==> config.mk <==
export PLATFORM = asap7
export DESIGN_NAME = uart_tx_arbiter_flat
export DESIGN_NICKNAME = d
export VERILOG_FILES = /design/src/rtl/uart_tx_arbiter_pkg.sv /design/src/rtl/uart_tx_arbiter_if.sv /design/src/rtl/uart_tx_arbiter_rr_pick.sv /design/src/rtl/uart_tx_arbiter.sv /design/src/flat_wrapper.sv
export SDC_FILE = /design/constraint.sdc
export NUM_CORES = 1
export LEC_CHECK = 0
export BUFFER_PORTS_ARGS = -buffer_cell BUFx2_ASAP7_75t_R
export CAP_MARGIN = 20
export CORE_MARGIN = 1
export CORE_UTILIZATION = 48
export CORNER = BC
export CTS_CLUSTER_SIZE = 20
export DETAILED_ROUTE_END_ITERATION = 8
export PLACE_DENSITY = 0.74
export SETUP_SLACK_MARGIN = 40.0
export SLEW_MARGIN = 20
export SYNTH_ARGS = -nofsm -noshare
export SYNTH_HDL_FRONTEND = slang
export SYNTH_HIERARCHICAL = 1
export SYNTH_MINIMUM_KEEP_SIZE = 0
export SYNTH_SLANG_ARGS = --single-unit
==> constraint.sdc <==
# times in ps, capacitances in fF
create_clock -name clk -period 230 [get_ports clk]
set_input_delay 57.5 -clock clk [delete_from_list [all_inputs] [get_ports clk]]
set_output_delay 57.5 -clock clk [all_outputs]
set_load 2 [all_outputs]
==> src/rtl/uart_tx_arbiter_pkg.sv <==
// uart_pkg: shared types and helpers for the UART transmit arbiter.
//   arb_state_t : arbiter FSM states
//   BYTE_W      : width of one UART byte
//   clog2       : ceiling log2, minimum 1, usable in constant expressions
package uart_pkg;

  localparam int BYTE_W = 8;

  typedef enum logic [1:0] {
    IDLE,
    SEND,
    WAIT_BUSY,
    WAIT_DONE
  } arb_state_t;

  function automatic int clog2(input int value);
    int result;
    int v;
    result = 0;
    v = value - 1;
    while (v > 0) begin
      result = result + 1;
      v = v >> 1;
    end
    if (result < 1) result = 1;
    return result;
  endfunction

endpackage

==> src/rtl/uart_tx_arbiter_if.sv <==
// uart_tx_arbiter_if: requester-side and serializer-side signals of the
// UART transmit arbiter.
//   req_valid/req_data/req_last/req_ready : per-requester byte streams
//   tx_data/tx_start/tx_busy              : byte interface to uart_tx
//   grant_id/frame_active                 : arbitration status
// slave modport = arbiter view, master modport = requesters + serializer.
interface uart_tx_arbiter_if import uart_pkg::*; #(
  parameter int NUM_REQ = 4
);
  localparam int ID_W = clog2(NUM_REQ);

  logic [NUM_REQ-1:0]        req_valid;
  logic [BYTE_W*NUM_REQ-1:0] req_data;
  logic [NUM_REQ-1:0]        req_last;
  logic [NUM_REQ-1:0]        req_ready;
  logic [BYTE_W-1:0]         tx_data;
  logic                      tx_start;
  logic                      tx_busy;
  logic [ID_W-1:0]           grant_id;
  logic                      frame_active;

  modport master (
    output req_valid, req_data, req_last, tx_busy,
    input  req_ready, tx_data, tx_start, grant_id, frame_active
  );

  modport slave (
    input  req_valid, req_data, req_last, tx_busy,
    output req_ready, tx_data, tx_start, grant_id, frame_active
  );
endinterface

==> src/rtl/uart_tx_arbiter_rr_pick.sv <==
// rr_pick: combinational rotate-priority encoder.
//   req     : request vector
//   ptr     : highest-priority index
//   idx     : first set request at or after ptr, wrapping around
//   any_req : at least one request set
module rr_pick import uart_pkg::*; #(
  parameter int NUM_REQ = 4,
  localparam int ID_W = clog2(NUM_REQ)
) (
  input  logic [NUM_REQ-1:0] req,
  input  logic [ID_W-1:0]    ptr,
  output logic [ID_W-1:0]    idx,
  output logic               any_req
);
  logic [ID_W-1:0]    pos [NUM_REQ];
  logic [NUM_REQ-1:0] hit;
  // sel[k] holds the winner among offsets k..NUM_REQ-1; offset 0 is ptr itself.
  logic [ID_W-1:0]    sel [NUM_REQ+1];

  assign sel[NUM_REQ] = '0;

  genvar gi;
  for (gi = 0; gi < NUM_REQ; gi++) begin : g_rot
    logic [ID_W:0] sum;
    assign sum = {1'b0, ptr} + (ID_W+1)'(gi);
    assign pos[gi] = (sum >= (ID_W+1)'(NUM_REQ)) ? ID_W'(sum - (ID_W+1)'(NUM_REQ))
                                                 : ID_W'(sum);
    assign hit[gi] = req[pos[gi]];
    assign sel[gi] = hit[gi] ? pos[gi] : sel[gi+1];
  end

  assign idx     = sel[0];
  assign any_req = |req;
endmodule

==> src/rtl/uart_tx_arbiter.sv <==
// uart_tx_arbiter: shares one uart_tx serializer between NUM_REQ byte
// streams. Grants are round-robin and held for a whole frame (req_last),
// force-released after MAX_FRAME bytes or IDLE_TIMEOUT idle cycles.
//   clk : system clock
//   rst : asynchronous active-low reset
//   bus : uart_tx_arbiter_if.slave (requester streams, serializer, status)
module uart_tx_arbiter import uart_pkg::*; #(
  parameter int NUM_REQ      = 4,
  parameter int MAX_FRAME    = 16,
  parameter int IDLE_TIMEOUT = 1023
) (
  input  logic             clk,
  input  logic             rst,
  uart_tx_arbiter_if.slave bus
);
  localparam int ID_W  = clog2(NUM_REQ);
  localparam int CNT_W = clog2(MAX_FRAME + 1);
  localparam int TO_W  = clog2(IDLE_TIMEOUT + 1);

  arb_state_t        state_reg, state_next;
  logic [ID_W-1:0]   grant_id_reg, grant_id_next;
  logic [ID_W-1:0]   rr_ptr_reg, rr_ptr_next;
  logic              frame_active_reg, frame_active_next;
  logic [CNT_W-1:0]  byte_cnt_reg, byte_cnt_next;
  logic              last_flag_reg, last_flag_next;
  logic [TO_W-1:0]   timeout_cnt_reg, timeout_cnt_next;
  logic [1:0]        guard_cnt_reg, guard_cnt_next;
  logic [BYTE_W-1:0] tx_data_reg, tx_data_next;
  logic              tx_start_reg, tx_start_next;

  logic [BYTE_W-1:0]  req_byte [NUM_REQ];
  logic [NUM_REQ-1:0] ready_vec;
  logic [ID_W-1:0]    pick_idx;
  logic               pick_any;
  logic               g_valid;
  logic               do_release;

  genvar gi;
  for (gi = 0; gi < NUM_REQ; gi++) begin : g_slice
    assign req_byte[gi] = bus.req_data[BYTE_W*gi +: BYTE_W];
  end

  rr_pick #(.NUM_REQ(NUM_REQ)) u_pick (
    .req     (bus.req_valid),
    .ptr     (rr_ptr_reg),
    .idx     (pick_idx),
    .any_req (pick_any)
  );

  assign g_valid = bus.req_valid[grant_id_reg];

  always_comb begin
    state_next        = state_reg;
    grant_id_next     = grant_id_reg;
    rr_ptr_next       = rr_ptr_reg;
    frame_active_next = frame_active_reg;
    byte_cnt_next     = byte_cnt_reg;
    last_flag_next    = last_flag_reg;
    timeout_cnt_next  = timeout_cnt_reg;
    guard_cnt_next    = guard_cnt_reg;
    tx_data_next      = tx_data_reg;
    tx_start_next     = 1'b0;
    ready_vec         = '0;
    do_release        = 1'b0;

    case (state_reg)
      IDLE: begin
        if (pick_any) begin
          state_next        = SEND;
          grant_id_next     = pick_idx;
          frame_active_next = 1'b1;
          timeout_cnt_next  = '0;
        end
      end
      SEND: begin
        if (g_valid) begin
          if (!bus.tx_busy) begin
            ready_vec[grant_id_reg] = 1'b1;
            tx_data_next   = req_byte[grant_id_reg];
            tx_start_next  = 1'b1;
            if (byte_cnt_reg != CNT_W'(MAX_FRAME))
              byte_cnt_next = byte_cnt_reg + CNT_W'(1);
            last_flag_next = bus.req_last[grant_id_reg] ||
                             (byte_cnt_reg == CNT_W'(MAX_FRAME - 1));
            guard_cnt_next = '0;
            state_next     = WAIT_BUSY;
          end
        end else if (timeout_cnt_reg == TO_W'(IDLE_TIMEOUT - 1)) begin
          // This idle cycle is the IDLE_TIMEOUT-th one: revoke the grant now.
          do_release = 1'b1;
        end else begin
          timeout_cnt_next = timeout_cnt_reg + TO_W'(1);
        end
      end
      WAIT_BUSY: begin
        // Busy is sampled on the 3 cycles after tx_start; if the serializer
        // never reacts the byte is considered sent so the frame cannot stall.
        if (bus.tx_busy || guard_cnt_reg == 2'd2) state_next = WAIT_DONE;
        else guard_cnt_next = guard_cnt_reg + 2'd1;
      end
      WAIT_DONE: begin
        if (!bus.tx_busy) begin
          if (last_flag_reg) begin
            do_release = 1'b1;
          end else begin
            state_next       = SEND;
            timeout_cnt_next = '0;
          end
        end
      end
      default: state_next = IDLE;
    endcase

    if (do_release) begin
      state_next        = IDLE;
      frame_active_next = 1'b0;
      rr_ptr_next       = (grant_id_reg == ID_W'(NUM_REQ - 1)) ? '0
                                                                : grant_id_reg + ID_W'(1);
      byte_cnt_next     = '0;
      timeout_cnt_next  = '0;
    end
  end

  always_ff @(posedge clk or negedge rst) begin
    if (!rst) begin
      state_reg        <= IDLE;
      grant_id_reg     <= '0;
      rr_ptr_reg       <= '0;
      frame_active_reg <= 1'b0;
      byte_cnt_reg     <= '0;
      last_flag_reg    <= 1'b0;
      timeout_cnt_reg  <= '0;
      guard_cnt_reg    <= '0;
      tx_data_reg      <= '0;
      tx_start_reg     <= 1'b0;
    end else begin
      state_reg        <= state_next;
      grant_id_reg     <= grant_id_next;
      rr_ptr_reg       <= rr_ptr_next;
      frame_active_reg <= frame_active_next;
      byte_cnt_reg     <= byte_cnt_next;
      last_flag_reg    <= last_flag_next;
      timeout_cnt_reg  <= timeout_cnt_next;
      guard_cnt_reg    <= guard_cnt_next;
      tx_data_reg      <= tx_data_next;
      tx_start_reg     <= tx_start_next;
    end
  end

  assign bus.req_ready    = ready_vec;
  assign bus.tx_data      = tx_data_reg;
  assign bus.tx_start     = tx_start_reg;
  assign bus.grant_id     = grant_id_reg;
  assign bus.frame_active = frame_active_reg;
endmodule

==> src/flat_wrapper.sv <==
// flat-port wrapper written by rule: the top's interface ports become plain ports
module uart_tx_arbiter_flat import uart_pkg::*;
#(
  parameter int NUM_REQ      = 4,
  parameter int MAX_FRAME    = 16,
  parameter int IDLE_TIMEOUT = 1023
)
  (clk, rst, bus_req_valid, bus_req_data, bus_req_last, bus_tx_busy, bus_req_ready, bus_tx_data, bus_tx_start, bus_grant_id, bus_frame_active);
  uart_tx_arbiter_if #(.NUM_REQ(NUM_REQ)) bus_i ();
  input  logic clk;
  input  logic rst;
  input wire logic [$bits(bus_i.req_valid)-1:0] bus_req_valid;
  input wire logic [$bits(bus_i.req_data)-1:0] bus_req_data;
  input wire logic [$bits(bus_i.req_last)-1:0] bus_req_last;
  input wire logic [$bits(bus_i.tx_busy)-1:0] bus_tx_busy;
  output wire logic [$bits(bus_i.req_ready)-1:0] bus_req_ready;
  output wire logic [$bits(bus_i.tx_data)-1:0] bus_tx_data;
  output wire logic [$bits(bus_i.tx_start)-1:0] bus_tx_start;
  output wire logic [$bits(bus_i.grant_id)-1:0] bus_grant_id;
  output wire logic [$bits(bus_i.frame_active)-1:0] bus_frame_active;
  assign bus_i.req_valid = bus_req_valid;
  assign bus_i.req_data = bus_req_data;
  assign bus_i.req_last = bus_req_last;
  assign bus_i.tx_busy = bus_tx_busy;
  assign bus_req_ready = bus_i.req_ready;
  assign bus_tx_data = bus_i.tx_data;
  assign bus_tx_start = bus_i.tx_start;
  assign bus_grant_id = bus_i.grant_id;
  assign bus_frame_active = bus_i.frame_active;
  uart_tx_arbiter #(.NUM_REQ(NUM_REQ), .MAX_FRAME(MAX_FRAME), .IDLE_TIMEOUT(IDLE_TIMEOUT)) u_core (.clk(clk), .rst(rst), .bus(bus_i));
endmodule
==> metrics.cfg <==
[run_status]
status = finished with violations
violations = setup timing

[clock_tree]
clk_latency_ps = 38
cts_sinks = 34
clkTransAtPathRegs_ps = 23
cts_tree = done
cts_root_buffer = BUFx2
clockBufferDepth = 2
cts_hold_buf = 0
cts_buffers = 5
htreeDepth = 2

[sta]
period_minus_slack_ps = 281.3
fin_skew_ps = 3.055
setup-violations-final = 12
fin_crit_sh_pct = 122.3
finalHoldViolations = 0
max_slew_margin_pct = 64.22
tightest_slew_ps = 114.5
fmax_ghz = 3.555
slew_viol_final = 0
fin_ws_ps = -51.30
rsz0062_at_grt = yes

[drt]
dr.pass1.iters = 4
drc = 0
wl_um = 769
drtIter0Drc = 62
vias_per_cell = 6.493
ant_nets = 0
wl_per_cell_um = 1.612
dr_total_vias = 3097

[floorplan]
die_h_um = 10.49
initial_core_util_pct = 49.07
ios = 59
fp.dieArea_um2 = 110.0
fp.coreArea_um2 = 70.51
die_x_um = 10.49
rows = 31

[critical_path]
cp_max_fo = 6
criticalPathCategory = flop to output pin
worstPathRequired_ps = 173
critical_path.endpoint_type = output pin
critPathLaunchType = flop
cp.arrival_ps = 224

[placed_design]
place_congestion = 0.5485
placed_area_um2 = 43.38
io_buffer_count = 58
dp_hpwl_um = 537.2

[power_and_ir_drop]
p_leak_nw = 27.81
power.density_mw_per_mm2 = 34060
p_sw_share_pct = 40.62
pwr-share-seq_pct = 25.3
clkPwrFrac_pct = 7.3
p_int_uw = 979.3
pwr-share-comb_pct = 67.4
switchingPower_uw = 670.0
vdd_drop_max_v = 0.007761

[yosys]
synth.avg_cell_area_um2 = 0.1258
yosys.area.top_type = DFFASRHQNx1
ys_warn_count = 34
synthesis.area_um2 = 34.60
synth_cell_types = 36
yosysTopAreaCellShare_pct = 37.25
ys_top_cells_by_area = DFFASRHQNx1, OA211x2, NAND2x1
ys_ff_latch = 34
ys_seq_area_share_pct = 37.25
synth_xor_area_share_pct = 0.4635
synthAdderAreaFrac_pct = 0
synth_compound_area_share_pct = 29.79
synthFlopType = DFFASRHQNx1
yosysMostFrequentCell = INVx1
ys_async_sr_fraction_pct = 100.0
synth_common_cells = INVx1, DFFASRHQNx1, NAND2x1
syn_inst = 275
synthSimpleGateAreaFrac_pct = 21.32
synth_comb_area_leader = compound AO/OA/AOI/OAI gates

[global_route]
grt-busiest-layer = M3
grtUsagem2_pct = 16.97
grt_max_degree = 35
m4_usage_pct = 2.608
grt_pass1_wl_um = 1197
grtUsagem3_pct = 17.58
grt_pass1_vias = 2801
gr-usage-all-layers_pct = 8.299
grt.overflow.total = 0

[hold_path]
min_path_type = input pin to async pin

[finish]
largest_register_ffs = 10
area_growth_pct = 39.95
drive_gt1_share_pct = 45.06
nets = 459
fin_area_um2 = 48.42
fin_util_pct = 68.67
diodes = 0

[run]
maxCapViolations = 0

-- critical path: stages, from the launching register on --
cell         delay [ps]
DFFASRHQNx1          46
BUFx6f               17
NAND2x1               7
OA211x2              26
OR2x2                18
OR3x2                30
INVx6                 9
AND3x1               18
BUFx3                14
-- power groups by stage --
stage,clock network [mW],logic [mW],registers [mW]
after global placement,0,0.892,0.424
after floorplan,0,0.720,0.418
after global routing,0.127,1.15,0.423
after CTS,0.121,1.03,0.419
final,0.120,1.11,0.418
after detailed placement,0,0.900,0.426
-- metal layers --
metal	part of all wire, %	routed length (µm)	vias to the layer above
M6	0	0	0
M1	-	-	1181
M3	49	380	182
M4	7.9	61	56
M5	6.9	53	2
M2	36	274	1676
M7	0	0	-
-- layout by cell type, fill, tap and decap left out, types with 2 or more instances in the layout --
master,synthesis,layout
BUFx2,9,58
INVx1,48,47
BUFx3,1,41
DFFASRHQNx1,34,34
TIEHIx1,1,34
NAND2x1,26,23
OA211x2,22,22
AO21x1,20,20
OAI21x1,18,18
OA21x2,15,16
BUFx6f,3,14
OR3x1,15,14
AOI21x1,8,8
OR2x2,7,7
AND3x1,9,7
NOR2x1,8,7
OR4x1,6,6
BUFx12f,1,4
NAND2x2,0,3
AND2x2,4,3
INVx2,2,2
AND3x4,0,2
AOI211x1,2,2
AO221x1,2,2
-- cell type report --
class / count / area (µm²)
tap: 62 / 1.808
timing repair buffer: 114 / 10.76
clock buffer: 6 / 0.5395
sequential: 34 / 12.89
inverter: 52 / 2.449
multi-input combinational: 175 / 18.49
tie: 34 / 1.487
fill: 379 / 22.09
-- cells by family after synthesis --
group / count (synthesis)
xor+xnor: 1
buf+inv: 66
other cells: 1
compound gates: 92
simple gates: 81
flops: 34
-- worst paths after layout --
check / slack [ps] / cells past startpoint / start / end
setup / recovery: -51 / 8 / u_core/bus.grant_id[0]$_DFFE_PN0P_ / bus_req_ready[3]
hold / removal: 34 / 1 / rst / u_core/bus.tx_start$_DFF_PN0_
setup reg to reg: -5 / 10 / u_core/bus.grant_id[0]$_DFFE_PN0P_ / u_core/bus.tx_data[3]$_DFFE_PN0P_
hold reg to reg: 38 / 1 / u_core/bus.tx_data[1]$_DFFE_PN0P_ / u_core/bus.tx_data[1]$_DFFE_PN0P_
max in group asynchronous: 170 / 1 / rst / u_core/guard_cnt_reg[1]$_DFFE_PN0P_
min in group clk: 38 / 1 / u_core/bus.tx_data[1]$_DFFE_PN0P_ / u_core/bus.tx_data[1]$_DFFE_PN0P_
-- per-stage QoR --
step / hold slack, ps / setup TNS, ps / setup WS (ps) / power (mW) / std cells
after CTS: 36.42 / -204.9 / -51.58 / 1.569 / 461
after detailed placement: 38.13 / -169.1 / -26.50 / 1.326 / 439
after floorplan: 36.87 / -37.27 / -19.58 / 1.137 / 308
after global routing: 35.55 / -306.7 / -59.24 / 1.703 / 477
after global placement: 37.76 / -133.5 / -24.66 / 1.315 / 439
final: 34.41 / -228.6 / -51.30 / 1.649 / 477
-- timing repair --
action / 4_1_cts / 5_1_grt
gates cloned: 2 / 1
pin swaps: 17 / 8
resized for setup: 37 / 11
setup buffers: 14 / 15
endpoints found under the setup margin: 33 / 36
No activity file was read; power rests on OpenSTA's default activity.
